**config.mk**
```make
export PLATFORM = asap7
export DESIGN_NAME = mem_arbiter
export DESIGN_NICKNAME = d
export VERILOG_FILES = /design/src/rtl/mem_arbiter.sv
export SDC_FILE = /design/constraint.sdc
export NUM_CORES = 1
export LEC_CHECK = 0
export ABC_AREA = 0
export BUFFER_PORTS_ARGS = -buffer_cell BUFx2_ASAP7_75t_R
export CAP_MARGIN = 20
export CORE_AREA = 1 1 28.2 28.4
export CORNER = WC
export DETAILED_ROUTE_END_ITERATION = 10
export DIE_AREA = 0 0 29.2 29.4
export PLACE_DENSITY_LB_ADDON = 0.08
export REMOVE_ABC_BUFFERS = 1
export SYNTH_ARGS = -nofsm -noshare
export SYNTH_HDL_FRONTEND = slang
export SYNTH_SLANG_ARGS = --single-unit
```
**constraint.sdc**
```tcl
# times in ps, capacitances in fF
create_clock -name clk -period 1195 [get_ports clk]
set_input_delay 0 -clock clk [delete_from_list [all_inputs] [get_ports clk]]
set_output_delay 0 -clock clk [all_outputs]
set_load 0.5 [all_outputs]
```
**src/rtl/mem_arbiter.sv**
```systemverilog
// -----------------------------------------------------------------------------
// mem_arbiter
//
// Shares one off-chip memory port between the I-cache and D-cache block
// transfer interfaces. A round-robin arbiter picks one requester in IDLE,
// latches its command into the mem_* registers and holds it unchanged until
// memory answers with mem_ready. The completion pulse is routed only to the
// owner of the transaction. A one-cycle DONE state follows every transfer so
// the served cache can drop its request before arbitration resumes.
//
// Ports
//   clk, rst                   clock, asynchronous active-high reset
//   i_read/i_write/i_addr/
//   i_wdata                    I-cache request (held until i_ready)
//   i_rdata, i_ready           I-cache read line and completion pulse
//   d_*                        same set for the D-cache
//   mem_read/mem_write/
//   mem_addr/mem_wdata         registered memory command
//   mem_rdata, mem_ready       memory read line and completion pulse
// -----------------------------------------------------------------------------
module mem_arbiter #(
    parameter int ADDR_W = 28,
    parameter int DATA_W = 128
) (
    input  logic              clk,
    input  logic              rst,

    input  logic              i_read,
    input  logic              i_write,
    input  logic [ADDR_W-1:0] i_addr,
    input  logic [DATA_W-1:0] i_wdata,
    output logic [DATA_W-1:0] i_rdata,
    output logic              i_ready,

    input  logic              d_read,
    input  logic              d_write,
    input  logic [ADDR_W-1:0] d_addr,
    input  logic [DATA_W-1:0] d_wdata,
    output logic [DATA_W-1:0] d_rdata,
    output logic              d_ready,

    output logic              mem_read,
    output logic              mem_write,
    output logic [ADDR_W-1:0] mem_addr,
    output logic [DATA_W-1:0] mem_wdata,
    input  logic [DATA_W-1:0] mem_rdata,
    input  logic              mem_ready
);

    typedef enum logic [1:0] {
        IDLE = 2'd0,
        BUSY = 2'd1,
        DONE = 2'd2
    } state_t;

    // Owner encoding: 0 = I-cache, 1 = D-cache.
    state_t              r_state;
    state_t              w_state_next;
    logic                r_owner;
    logic                r_last;
    logic                r_mem_read;
    logic                r_mem_write;
    logic [ADDR_W-1:0]   r_mem_addr;
    logic [DATA_W-1:0]   r_mem_wdata;

    logic                w_req_i;
    logic                w_req_d;
    logic                w_grant;
    logic                w_grant_owner;
    logic                w_complete;
    logic                w_sel_read;
    logic                w_sel_write;

    assign w_req_i = i_read | i_write;
    assign w_req_d = d_read | d_write;

    // Opcode of whichever side is being granted this cycle.
    assign w_sel_read  = w_grant_owner ? d_read  : i_read;
    assign w_sel_write = w_grant_owner ? d_write : i_write;

    // -------------------------------------------------------------------------
    // State register
    // -------------------------------------------------------------------------
    // NOTE: sequential state uses non-blocking assignments so every register
    // samples the pre-edge values of the others, independent of block order.
    always_ff @(posedge clk or posedge rst) begin
        if (rst) begin
            r_state <= IDLE;
        end else begin
            r_state <= w_state_next;
        end
    end

    // -------------------------------------------------------------------------
    // Next-state and arbitration decision
    // -------------------------------------------------------------------------
    always_comb begin
        // NOTE: every output of this block gets a default first, so no path
        // through the case leaves a signal unassigned and no latch is inferred.
        w_state_next  = r_state;
        w_grant       = 1'b0;
        w_grant_owner = 1'b0;
        w_complete    = 1'b0;

        case (r_state)
            IDLE: begin
                if (w_req_i || w_req_d) begin
                    w_grant      = 1'b1;
                    w_state_next = BUSY;
                    // On a tie the side that was not served last wins; this
                    // gives strict I/D alternation under continuous load.
                    if (w_req_i && w_req_d) begin
                        w_grant_owner = ~r_last;
                    end else begin
                        w_grant_owner = w_req_d;
                    end
                end
            end
            BUSY: begin
                if (mem_ready) begin
                    w_complete   = 1'b1;
                    w_state_next = DONE;
                end
            end
            DONE: begin
                w_state_next = IDLE;
            end
            default: begin
                w_state_next = IDLE;
            end
        endcase
    end

    // -------------------------------------------------------------------------
    // Command / ownership registers
    // -------------------------------------------------------------------------
    // Address and write data are loaded only on grant, so they stay frozen for
    // the whole BUSY period no matter what the caches drive meanwhile.
    always_ff @(posedge clk or posedge rst) begin
        if (rst) begin
            r_owner     <= 1'b0;
            r_last      <= 1'b0;
            r_mem_read  <= 1'b0;
            r_mem_write <= 1'b0;
            r_mem_addr  <= '0;
            r_mem_wdata <= '0;
        end else if (w_grant) begin
            r_owner     <= w_grant_owner;
            // A requester asserting both read and write is treated as a write.
            r_mem_write <= w_sel_write;
            r_mem_read  <= w_sel_read & ~w_sel_write;
            r_mem_addr  <= w_grant_owner ? d_addr  : i_addr;
            r_mem_wdata <= w_grant_owner ? d_wdata : i_wdata;
        end else if (w_complete) begin
            r_mem_read  <= 1'b0;
            r_mem_write <= 1'b0;
            r_last      <= r_owner;
        end
    end

    // -------------------------------------------------------------------------
    // Outputs
    // -------------------------------------------------------------------------
    assign mem_read  = r_mem_read;
    assign mem_write = r_mem_write;
    assign mem_addr  = r_mem_addr;
    assign mem_wdata = r_mem_wdata;

    // mem_ready outside BUSY is ignored and never produces a ready pulse.
    assign i_ready = (r_state == BUSY) & mem_ready & ~r_owner;
    assign d_ready = (r_state == BUSY) & mem_ready &  r_owner;

    assign i_rdata = mem_rdata;
    assign d_rdata = mem_rdata;

endmodule
```
==> results.txt, run 1 <==
The flow ran to the end, but the final reports show violations. The final reports fail on max-slew violations. After floorplanning, the core was divided into 101 placement rows. The final hold slack is 0.1850 ps. The number of global-route vias before repair is 15940. Setup violations remaining at the end of the flow were counted as 0. In this run the static leakage power is 2713 nW. The cell count after synthesis came out at 1504. The layout overhead on the synthesized area came out at 54.79%.

The remaining number of nets flagged by the antenna check after routing came out at 0. The initial standard-cell utilization of the core came out at 23.89%. The worst-margin pin slew came out at 323.3 ps.

The share of synthesized registers carrying an async set or reset is 100.0%. Net switching is 38.26% of the power. Clock-pin slew was measured on the worst setup and hold paths at 24 ps. Setup repair after global routing left no endpoint under its margin.

The critical path in this run is classified as reg -> reg. Setup slack on the worst reg-to-reg path comes out at 413 ps. The total negative slack is 0 ps. The synthesized area divided by synthesized cell count came out at 0.1177 sq um. The DRC violation count after routing is 0.

The sequential group share of total power came out at 28.8%. The signal arrival time at the worst endpoint is 889 ps. The headroom to the max-slew limit came out at -1.025%. The number of different library cells in the post-synthesis netlist is 23. Summed over all nets, the half-perimeter wirelength after detailed placement is 8942 um. Summed over all nets, the switching power comes to 0.3799 mW.

Global routing used 15.53% of the available tracks. The tree is rooted in a BUFx8_ASAP7_75t_R. After detailed routing, the average wire length per cell comes to 3.920 um.

The worst setup path is launched from a flip-flop. The wire length on M2 is 3043 um. The part of the power in combinational logic is 55.7%.

Summed over all instances, the cell type with the most area after synthesis is DFFASRHQNx1_ASAP7_75t_R. For this run, the number of Yosys warnings is 1. By area the synthesized netlist is led by DFFASRHQNx1_ASAP7_75t_R (35%), AOI221x1_ASAP7_75t_R (18%), BUFx2_ASAP7_75t_R (14%). The placeable core region came out at 740.7 sq um.

The number of placed cells counting well taps is 2038. The number of I/O pins is 863. The sequential fraction of the synthesis area is 34.70%. The library cell with the highest instance count after synthesis is INVx1_ASAP7_75t_R. For this run, the top clock speed supported by timing is 1279 MHz.

The worst setup path is captured at a flip-flop. The count of buffers from port buffering came out at 478. The number of pins with negative max-slew slack in the final report was 12.

The routed length on M3 is 3376 um. The buffer depth of the longest clock path came out at 2. By count the netlist is led by INVx1_ASAP7_75t_R (477), BUFx2_ASAP7_75t_R (346), DFFASRHQNx1_ASAP7_75t_R (162), OA211x2_ASAP7_75t_R (158).

The mapped cell area came out at 177.0 sq um. The share of the synthesized area in the top cell type is 34.70%. The number of clock buffers inserted by TritonCTS came out at 17.

The data required time of the worst path is 1302 ps. The initial detailed-routing violation count is 337. The power density over the cells came out at 3624 mW/mm^2. The routed design uses 2813 um of M4 wire. The number of failing hold endpoints at the final stage came out at 0. The fraction of layout cells with a size suffix above 1 is 58.56%. The worst vdd rail ir drop came out at 1.234 mV. Using the TritonRoute via totals, the vias-per-cell ratio works out to 6.532.

The number of levels in the clock H-tree came out at 4. The die footprint is 858.5 sq um. The post-route minimum period came out at 782.2 ps. The most used flip-flop cell after synthesis is DFFASRHQNx1_ASAP7_75t_R. The fraction of the core area covered by cells at the end of the flow came out at 36.99%. The CTS sink count is 162. Excluding fillers, the count of instances in the completed layout stands at 2970. The first global-routing pass estimated 14510 um of wire.

The number of violations of the max-capacitance limit is 0. Entering global routing, the biggest net connects 95 pins. Global routing finished with a remaining overflow of 0. For this run, the post-layout net count is 3152. The die is 29.20 um wide.

The min-delay analysis places its worst path in the category in -> out. The routability-driven placement congestion ratio came out at 0.6414. TritonCTS built the clock tree.

The flip-flop and latch count after synthesis is 162. Summed over all layers, the routed wires come to 11640 um. Between clock sinks in the finished design, the worst skew comes to 10.52 ps. The source-to-sink clock delay at the later pin of the worst-skew pair is 121 ps. The final cycle utilization of the critical path came out at 65.45%. The number of antenna repair diodes came out at 0. The clock network accounts for 15.5% of the total power.

The cell-internal power is 0.6102 mW. The die is 29.40 um tall. The total vias in the final route came out at 19400.

The number of optimization iterations in the first detailed-route pass came out at 6. The maximum fanout count along the critical path came out at 49.
==> registers in the layout (all words and copies together) (netlist names) <==
signal and cells:
mem_addr 28, mem_read 1, mem_wdata 128, mem_write 1, r_last 1, r_owner 1
r_state 2
==> path summary, 6_finish.rpt <==
check | from | endpoint | cells past startpoint
max in group asynchronous | rst | mem_wdata[31] | 6
min in group asynchronous | rst | mem_wdata[101] | 6
worst min register to register | r_owner | r_owner | 2
worst max-delay path | r_state[0] | mem_wdata[54] | 6
worst min-delay path | mem_rdata[80] | i_rdata[80] | 0
worst max register to register | r_state[0] | mem_wdata[54] | 6
==> worst max-delay path: stages, from the launching register on <==
cell and delay (ps):
DFFASRHQNx1_ASAP7_75t_R 117, AND2x2_ASAP7_75t_R 118, NAND2x2_ASAP7_75t_R 147, BUFx5_ASAP7_75t_R 121, BUFx3_ASAP7_75t_R 111, AOI221x1_ASAP7_75t_R 51
BUFx2_ASAP7_75t_R 45
==> cell usage in the layout, fill, tap and decap left out, types with 4 or more instances in the layout <==
cell                     instances
OA211x2_ASAP7_75t_R            158
BUFx5_ASAP7_75t_R                9
BUFx8_ASAP7_75t_R                6
BUFx16f_ASAP7_75t_R             19
AOI221x1_ASAP7_75t_R           157
BUFx6f_ASAP7_75t_R               5
BUFx2_ASAP7_75t_R             1377
INVx1_ASAP7_75t_R              476
TIEHIx1_ASAP7_75t_R            162
INVx4_ASAP7_75t_R                4
DFFASRHQNx1_ASAP7_75t_R        162
AND3x1_ASAP7_75t_R             157
==> power groups by stage <==
| stage | registers, mW | clock network [mW] | logic (mW) |
|---|---|---|---|
| 3_5_place_dp | 0.283 | 0 | 0.424 |
| 5_1_grt | 0.289 | 0.161 | 0.585 |
| 4_1_cts | 0.284 | 0.156 | 0.497 |
| 2_1_floorplan | 0.291 | 0 | 0.264 |
| 6_report | 0.286 | 0.154 | 0.553 |
| 3_3_place_gp | 0.287 | 0 | 0.422 |
==> cells by family after synthesis <==
logic type,after synthesis,share of synthesized area [%]
compound gates,321,29.04
buf+inv,853,27.93
flops,162,34.70
other cells,1,0.02471
simple gates,167,8.304
==> routing by layer <==
layer	part of all wire [%]	GRT usage (%)	vias to the layer above
M1	-	-	6868
M2	26	22.57	10200
M3	29	18.02	1422
M4	24	20.85	747
M5	15	14.47	133
M6	5.0	7.295	26
M7	0.64	0.8469	-
==> what timing repair did <==
action                    4_1_cts  5_1_grt
hold buffers                  416      482
setup buffers                   0        0
hold endpoints to repair      202      158
==> metrics by stage <==
step / cell area [sq um] / worst slack, ps / total power, mW
floorplan: 155.5 / -664.0 / 0.5552
global placement: 199.8 / 468.9 / 0.7082
detailed placement: 199.8 / 465.8 / 0.7068
CTS: 237.9 / 427.3 / 0.9378
global route: 274.0 / 387.3 / 1.035
finish: 274.0 / 412.8 / 0.9929
==> area by class of cell <==
class / instances / area, sq um
Multi-Input combinational cell: 488 / 66.09
Fill cell: 4151 / 466.8
Tap cell: 253 / 7.377
Tie cell: 162 / 7.086
Sequential cell: 162 / 61.41
Clock buffer: 23 / 6.415
Timing Repair Buffer: 1397 / 103.5
Inverter: 477 / 20.91
Clock inverter: 8 / 1.196
No activity file was read; power rests on OpenSTA's default activity.
==> run 2, diff against run 1 <==
--- a/config.mk
+++ b/config.mk
@@ -5,13 +5,13 @@
 export SDC_FILE = /design/constraint.sdc
 export NUM_CORES = 1
 export LEC_CHECK = 0
-export ABC_AREA = 0
+export ABC_AREA = 1
 export BUFFER_PORTS_ARGS = -buffer_cell BUFx2_ASAP7_75t_R
 export CAP_MARGIN = 20
-export CORE_AREA = 1 1 28.2 28.4
+export CORE_AREA = 1 1 28.3 28.5
 export CORNER = WC
 export DETAILED_ROUTE_END_ITERATION = 10
-export DIE_AREA = 0 0 29.2 29.4
+export DIE_AREA = 0 0 29.3 29.5
 export PLACE_DENSITY_LB_ADDON = 0.08
 export REMOVE_ABC_BUFFERS = 1
 export SYNTH_ARGS = -nofsm -noshare
==> constraint.sdc (replaced) <==
# times in ps, capacitances in fF
create_clock -name clk -period 730 [get_ports clk]
set_input_delay 0 -clock clk [delete_from_list [all_inputs] [get_ports clk]]
set_output_delay 0 -clock clk [all_outputs]
set_load 0.5 [all_outputs]
==> run 2 against run 1 <==
Count of clock-buffer cells in the layout down 1. Setup slack got worse by 250 ps. Clock power is 58% higher. The run ends with negative hold slack unresolved. Highest routed layer unchanged. Utilization fell by 2.5 points. Clock skew down 2.3 ps. Hold slack got worse by 60 ps. Critical path depth rose by 2. Total power rose by 80%. Via count fell by 15%. Largest power group unchanged.
==> results.txt, run 2 <==
The run finished, with violations left. The checks that failed: negative hold slack. The clock power share is 13.7%. The global route total overflow came out at 0. Once the clock tree was built, the setup fixing pass inserted 0 buffers. The number of pins with negative max-slew slack in the final report is 0.

The CTS sink count is 162. The maximum fanout count along the critical path came out at 70. The number of placed cells counting well taps is 1901. IR analysis of the VDD net gives a maximum drop of 2.229 mV.

The signal on the critical path passes through NAND2x2 > INVx1 > NAND2x2 > BUFx6f > AOI21x1 > BUFx2 > AOI21x1 > BUFx2. Counting flops with an async set or reset pin after synthesis yields a share of 100.0%. In the layout the commonest cells are BUFx2_ASAP7_75t_R (1345), AOI21x1_ASAP7_75t_R (314), INVx1_ASAP7_75t_R (167). The number of buffer and inverter instances along the worst setup path came out at 4. The number of vias per cell came out at 5.891. The wire length of the first global-routing pass is 12850 um.

Of the total power, combinational logic draws 61.5%. The worst setup slack after layout came out at 165.5 ps. The final count of negative-setup-slack endpoints is 0.

The aggregate routed wire length is 10390 um. The switching part of the total came out at 38.20%. The hold path startpoint is d_wdata[76].

The startpoint kind of the worst setup timing path is a flip-flop. The startpoint of the most critical register-to-register path is r_state[0]. For this design the static power due to leakage is 2691 nW. The routed layout has 16410 vias. The region available for standard cell placement spans 743.7 sq um. The H-tree was split into 4 levels. Setup repair after global routing left no endpoint under its margin. The worst hold path terminates at mem_wdata[76]. The fraction of the core area covered by cells at the end of the flow came out at 34.51%.

The final hold slack is -59.73 ps. The number of antenna diodes in the final layout is 0. The cell count along the critical path is 8.

The sequential fraction of the synthesis area came out at 37.54%. The number of global-route vias before repair is 13660. The wire length on M2 is 2459 um. The row count is 101.

The tree is rooted in a BUFx8_ASAP7_75t_R. The die footprint came out at 864.4 sq um. The post-DP HPWL came out at 8630 um. Routability-driven placement finished with a final weighted congestion of 0.6481.

The number of violations of the max-capacitance limit came out at 0. The library cell with the highest instance count after synthesis is AOI21x1_ASAP7_75t_R. For the pin with the worst max-slew slack, the measured transition is 277.9 ps. The register-to-register path setup slack is 166 ps. The remaining number of nets flagged by the antenna check after routing is 0. The maximum number of pins on one net before global-route repair came out at 71. The width of the die came out at 29.30 um. The internal portion of the total power is 1.099 mW. Summing every instance area after synthesis gives 163.6 sq um. After synthesis the netlist holds a flip-flop and latch count of 162.

Summed over all nets, wire length on M3 after detailed routing comes to 2761 um. The storage element area came out at 61.41 sq um. The upper clock frequency limit came out at 1772 MHz. Counting instances, the worst hold path has a depth of 4.

Dividing the detail-routed wire length by the instance count gives 3.729 um. Once the clock tree was built, the resizer swapped 0 gates to a different size. The number of I/O pins came out at 863.

TritonCTS built the clock tree. Of the cells placed in the final design, the portion with a size suffix greater than 1 is 61.47%. Broken down by cell family, the worst path's largest delay share belongs to buffers and inverters. The final cycle utilization of the critical path came out at 77.33%.

The cell type contributing the most total cell area after synthesis is DFFASRHQNx1_ASAP7_75t_R. Dividing total power by cell area gives a power density of 6945 mW/mm^2. The post-CTS clock slew at the launch and capture registers of the worst setup and hold paths is 23 ps. STA classifies the critical path endpoint as a flip-flop. A synthesized cell averages 0.1256 sq um. The worst register-to-register path ends at mem_wdata[26]. The biggest cell delay along the critical path is 110 ps. The number of optimization iterations in the first detailed-route pass is 4. The pre-CTS worst setup slack is 242.9 ps. Counting along the longest clock path gives a buffer depth of 2. The number of flip-flops in the largest register came out at 128. The logic depth of the worst register-to-register path is 8. The initial detailed-routing violation count is 184. The final cell area excluding filler cells came out at 256.6 sq um. The signal arrival time at the worst endpoint is 651 ps. In the synthesized netlist, the number of instances is 1302. The count of buffers from port buffering came out at 478. The total number of yosys warnings came out at 1. The number of failing hold endpoints at the final stage came out at 86. The post-route total power came out at 1.782 mW.

The number of different library cells in the post-synthesis netlist is 20. Sorting the synthesized cells by how often they occur yields AOI21x1_ASAP7_75t_R (314), BUFx2_ASAP7_75t_R (268), INVx1_ASAP7_75t_R (168), DFFASRHQNx1_ASAP7_75t_R (162), NAND2x1_ASAP7_75t_R (158). In this run the worst hold path is classified as in -> reg. The net load switching power came out at 0.6809 mW. The final-stage net count came out at 2967. The filler-free cell count of the finished design came out at 2786. The type of the worst setup path is reg -> reg. The initial standard-cell utilization of the core is 22.00%. The share of total power dissipated in sequential elements is 24.9%. The die is 29.50 um tall. The library cell used most frequently in the layout, excluding fill and tap cells, is BUFx2_ASAP7_75t_R. The source-to-sink clock delay at the later pin of the worst-skew pair came out at 119 ps. Global routing used 13.91% of the available tracks across all layers. The number of hold-repair buffers added at the cts stage is 388.

The number of fill cells in the layout came out at 4200. For the worst setup path, the data required time is 817 ps. After detailed routing, the number of remaining DRC violations is 0.

For this run, the leading register cell type out of synthesis is DFFASRHQNx1_ASAP7_75t_R. The headroom to the max-slew limit is 13.14%. The total negative slack is 0 ps. The post-route minimum period came out at 564.5 ps.

The total placed instance area is 187.4 sq um. In this run the biggest area consumer among cell types represents 37.54% of the synthesized area. On the critical path, the stage with the largest delay is an instance of DFFASRHQNx1_ASAP7_75t_R. The M4 routed wirelength came out at 2782 um. The worst clock skew on the final layout came out at 8.209 ps. After detailed routing, no signal wire sits above M7. The layout overhead on the synthesized area is 56.88%. The number of clock buffers inserted by TritonCTS is 17. The area occupied by multi-input gates came out at 66.32 sq um. In the post-synthesis netlist, the biggest area contributors are DFFASRHQNx1_ASAP7_75t_R (38%), AOI21x1_ASAP7_75t_R (22%), BUFx2_ASAP7_75t_R (12%).
-- run 2: cell types whose count changed after synthesis, moves of 11 or more --
| cell | previous run | this run |
|---|---|---|
| BUFx12f_ASAP7_75t_R | 0 | 17 |
| AOI221x1_ASAP7_75t_R | 157 | 0 |
| AOI21x1_ASAP7_75t_R | 1 | 314 |
| INVx1_ASAP7_75t_R | 477 | 168 |
| OA211x2_ASAP7_75t_R | 158 | 0 |
| AND3x1_ASAP7_75t_R | 157 | 0 |
| AND2x2_ASAP7_75t_R | 1 | 156 |
| NAND2x1_ASAP7_75t_R | 2 | 158 |
| BUFx2_ASAP7_75t_R | 346 | 268 |
| BUFx4f_ASAP7_75t_R | 1 | 12 |
-- run 2: worst max path at each step --
stage / from / to / slack, ps
2_1_floorplan: r_state[0] / mem_read / -536
3_3_place_gp: r_state[0] / mem_wdata[106] / 247
3_5_place_dp: r_state[0] / mem_wdata[101] / 243
4_1_cts: r_state[0] / mem_addr[14] / 187
5_1_grt: r_state[0] / mem_wdata[26] / 141
6_report: r_state[0] / mem_wdata[26] / 166
-- run 2: worst min-delay path, stage by stage --
cell,delay [ps]
BUFx2_ASAP7_75t_R,25
NAND2x1_ASAP7_75t_R,19
AOI21x1_ASAP7_75t_R,15
BUFx2_ASAP7_75t_R,26
-- run 2: power by group through the flow --
| stage | Clock (mW) | Combinational (mW) | Sequential, mW |
|---|---|---|---|
| after detailed placement | 0 | 0.808 | 0.445 |
| final | 0.244 | 1.10 | 0.443 |
| after CTS | 0.250 | 0.967 | 0.443 |
| after floorplan | 0 | 0.674 | 0.430 |
| after global placement | 0 | 0.804 | 0.447 |
| after global routing | 0.257 | 1.16 | 0.450 |
-- run 2: area by class of cell --
| type | instances | share of cell area (%) |
|---|---|---|
| tap | 253 | 2.875 |
| multi-input combinational | 647 | 25.84 |
| tie | 162 | 2.761 |
| clock buffer | 22 | 2.341 |
| clock inverter | 10 | 0.3579 |
| sequential | 162 | 23.93 |
| inverter | 168 | 2.880 |
| timing repair buffer | 1362 | 39.01 |
-- run 2: kinds of logic after synthesis --
logic type	Yosys count	share of synthesized area, %
AOI/OAI and AO/OA	321	22.85
DFF	162	37.54
other	1	0.02674
buffers and inverters	492	21.89
and+or+nand+nor	326	17.69
-- run 2: layer usage --
layer / GRT usage (%) / vias to the layer above
M7: 0 / -
M6: 7.349 / 8
M5: 14.37 / 152
M4: 21.41 / 682
M3: 14.73 / 1153
M2: 18.18 / 8397
M1: - / 6021
==> run 3, diff against run 2 <==
==> constraint.sdc (replaced) <==
# times in ps, capacitances in fF
create_clock -name clk -period 570 [get_ports clk]
set_input_delay 0 -clock clk [delete_from_list [all_inputs] [get_ports clk]]
set_output_delay 0 -clock clk [all_outputs]
set_load 0.5 [all_outputs]
==> run 3 against run 2 <==
Register-to-register slack worse by 100 ps. The run still ends with negative hold slack unresolved. Utilization up 0.17 points. Setup slack worse by 100 ps.
==> results.txt, run 3 (synthesized netlist as in run 2, its figures left out) <==
The checks that failed: negative hold slack. The H-tree was split into 4 levels. The headroom to the max-slew limit is 39.65%. The M4 routed wirelength is 2895 um.

The post-DP HPWL came out at 8655 um. The critical path is of the reg -> reg type. The die covers 864.4 sq um. The global router's overall resource usage came out at 13.83%. Counting tap cells, the placed design contains a total of 1906 instances.

The worst vdd rail ir drop came out at 2.738 mV. For this block, wires on M2 add up to 2439 um. The width of the die came out at 29.30 um. Summed over all cells, the static leakage comes to 2713 nW. The worst clock skew on the final layout came out at 8.870 ps.

Setup repair after global routing left no endpoint under its margin. Input and output buffers added on the ports amount to 478. The maximum number of pins on one net before global-route repair came out at 49. Data on the critical path is required at its endpoint by 657 ps. The y dimension of the die is 29.50 um. The worst-margin pin slew is 193.1 ps. The filler-free cell count of the finished design came out at 2791. The number of violations of the max-capacitance limit is 0. The number of antenna repair diodes came out at 0.

The routability-driven placement congestion ratio came out at 0.6465. The sequential group share of total power came out at 24.6%. For the worst setup path, the data arrival time is 594 ps. The worst setup path is captured at a flip-flop. The number of flip-flops in the largest register came out at 128. The DRC violation count after routing is 0.

TritonCTS built the clock tree. STA classifies the critical path startpoint as a flip-flop. The register-to-register path setup slack came out at 63 ps.

The number of failing hold endpoints at the final stage is 86. The switching part of the total is 37.88%. Setup violations remaining at the end of the flow were counted as 0. The aggregate routed wire length came out at 10300 um.

The number of global-route vias before repair is 13590. The worst setup slack after layout came out at 62.57 ps. Combinational logic burns 61.2% of the power. The clock drives 162 sinks. Derived from the worst setup path, the maximum achievable clock frequency is 1971 MHz. The remaining number of nets flagged by the antenna check after routing is 0. Post-CTS timing repair inserted 0 buffers for setup. The final hold slack came out at -81.15 ps. The run finished, with violations left.

After clock tree synthesis, the clock-pin slew on the worst setup and hold paths is 20 ps. The placeable core region came out at 743.7 sq um. For this design the top-level I/O count stands at 863. The clock network burns 14.2% of the power. The number of pins with negative max-slew slack in the final report came to 0.

The layout overhead on the synthesized area came out at 57.64%. The wire length of the first global-routing pass is 12820 um. The maximum fanout count along the critical path is 27. Leaving out fill and tap cells, the most frequent cell in the layout is BUFx2_ASAP7_75t_R. Summing all multi-input logic gate instances after layout gives 66.32 sq um. The final critical path takes up 89.02% of the cycle.

The post-route total power is 2.288 mW. The number of vias per cell came out at 5.841. The cell-internal power is 1.419 mW.

The number of optimization iterations in the first detailed-route pass is 4. The power density over the cells came out at 8872 mW/mm^2. The cell at the root of the clock tree is BUFx8_ASAP7_75t_R. The sequential cells in the finished layout cover a total of 61.41 sq um.

The number of clock buffers inserted by TritonCTS came out at 17. Detailed routing placed a total of 2648 um of wire on M3. The number of fill cells in the layout is 4099. In the layout the commonest cells are BUFx2_ASAP7_75t_R (1344), AOI21x1_ASAP7_75t_R (314), INVx1_ASAP7_75t_R (167). The post-route minimum period is 507.4 ps. The final cell area excluding filler cells is 257.9 sq um. After floorplanning, the core was divided into 101 placement rows. For this run, the post-layout net count is 2973. The worst hold path belongs to the class in -> reg. Counting along the longest clock path gives a buffer depth of 2.

For this configuration, the core starts out at a cell density of 22.00%. The source-to-sink clock delay at the later pin of the worst-skew pair came out at 120 ps. The total placed instance area came out at 188.1 sq um. The total vias in the final route came out at 16300. The average wire per standard cell is 3.692 um.

The global route total overflow came out at 0. The net load switching power came out at 0.8666 mW. The pre-CTS worst setup slack is 115.2 ps. The initial detailed-routing violation count is 151. The fraction of layout cells with a size suffix above 1 is 61.54%.
## run 3: cell count changes in the layout (fill, tap and decap cells not counted)
| cell | previous run | this run |
|---|---|---|
| BUFx10_ASAP7_75t_R | 1 | 4 |
| BUFx2_ASAP7_75t_R | 1345 | 1344 |
| BUFx3_ASAP7_75t_R | 7 | 8 |
| BUFx6f_ASAP7_75t_R | 5 | 10 |
| BUFx8_ASAP7_75t_R | 4 | 3 |
| CKINVDCx5p33_ASAP7_75t_R | 0 | 1 |
| INVx3_ASAP7_75t_R | 4 | 2 |
| INVx6_ASAP7_75t_R | 2 | 1 |
## run 3: layer usage
| metal | up-vias | global-route usage (%) |
|---|---|---|
| M6 | 8 | 7.038 |
| M5 | 149 | 14.57 |
| M7 | - | 0 |
| M4 | 737 | 22.28 |
| M2 | 8218 | 17.79 |
| M1 | 6032 | - |
| M3 | 1159 | 14.06 |
## run 3: through the flow
stage	utilization, %	setup TNS [ps]
3_3_place_gp	25.29	0
4_1_cts	30.10	0
5_1_grt	34.68	0
2_1_floorplan	-	-139650
3_5_place_dp	25.29	0
6_report	34.68	0
## run 3: layout make-up
type | count | share of cell area, %
clock buffer | 23 | 2.510
clock inverter | 8 | 0.3788
inverter | 168 | 2.867
multi-input combinational | 647 | 25.72
sequential | 162 | 23.81
tap | 253 | 2.861
tie | 162 | 2.748
timing repair buffer | 1368 | 39.10
## run 3: final timing paths
kind | start | end | depth (start not counted)
setup / recovery | r_state[0] | mem_wdata[8] | 8
hold / removal | d_wdata[33] | mem_wdata[33] | 3
setup reg to reg | r_state[0] | mem_wdata[8] | 8
hold reg to reg | r_last | r_last | 2
max in group asynchronous | rst | mem_wdata[18] | 6
min in group asynchronous | rst | mem_wdata[41] | 6
## run 3: power by group through the flow
stage / clock, mW / sequential [mW] / combinational, mW
floorplan: 0 / 0.546 / 0.744
global placement: 0 / 0.569 / 1.04
detailed placement: 0 / 0.566 / 1.04
CTS: 0.331 / 0.564 / 1.25
global route: 0.340 / 0.572 / 1.49
finish: 0.325 / 0.563 / 1.40
## run 3: critical path: stages, from the launching register on
cell and delay [ps]:
DFFASRHQNx1_ASAP7_75t_R 110, NAND2x2_ASAP7_75t_R 29, NOR2x1_ASAP7_75t_R 34, NAND2x2_ASAP7_75t_R 63, BUFx3_ASAP7_75t_R 107, AOI21x1_ASAP7_75t_R 32
BUFx2_ASAP7_75t_R 38, AOI21x1_ASAP7_75t_R 17, BUFx2_ASAP7_75t_R 28
## run 3: timing repair
item	in CTS	in global routing
gates resized for setup	0	0
hold endpoints to repair	198	197
hold buffers	388	466
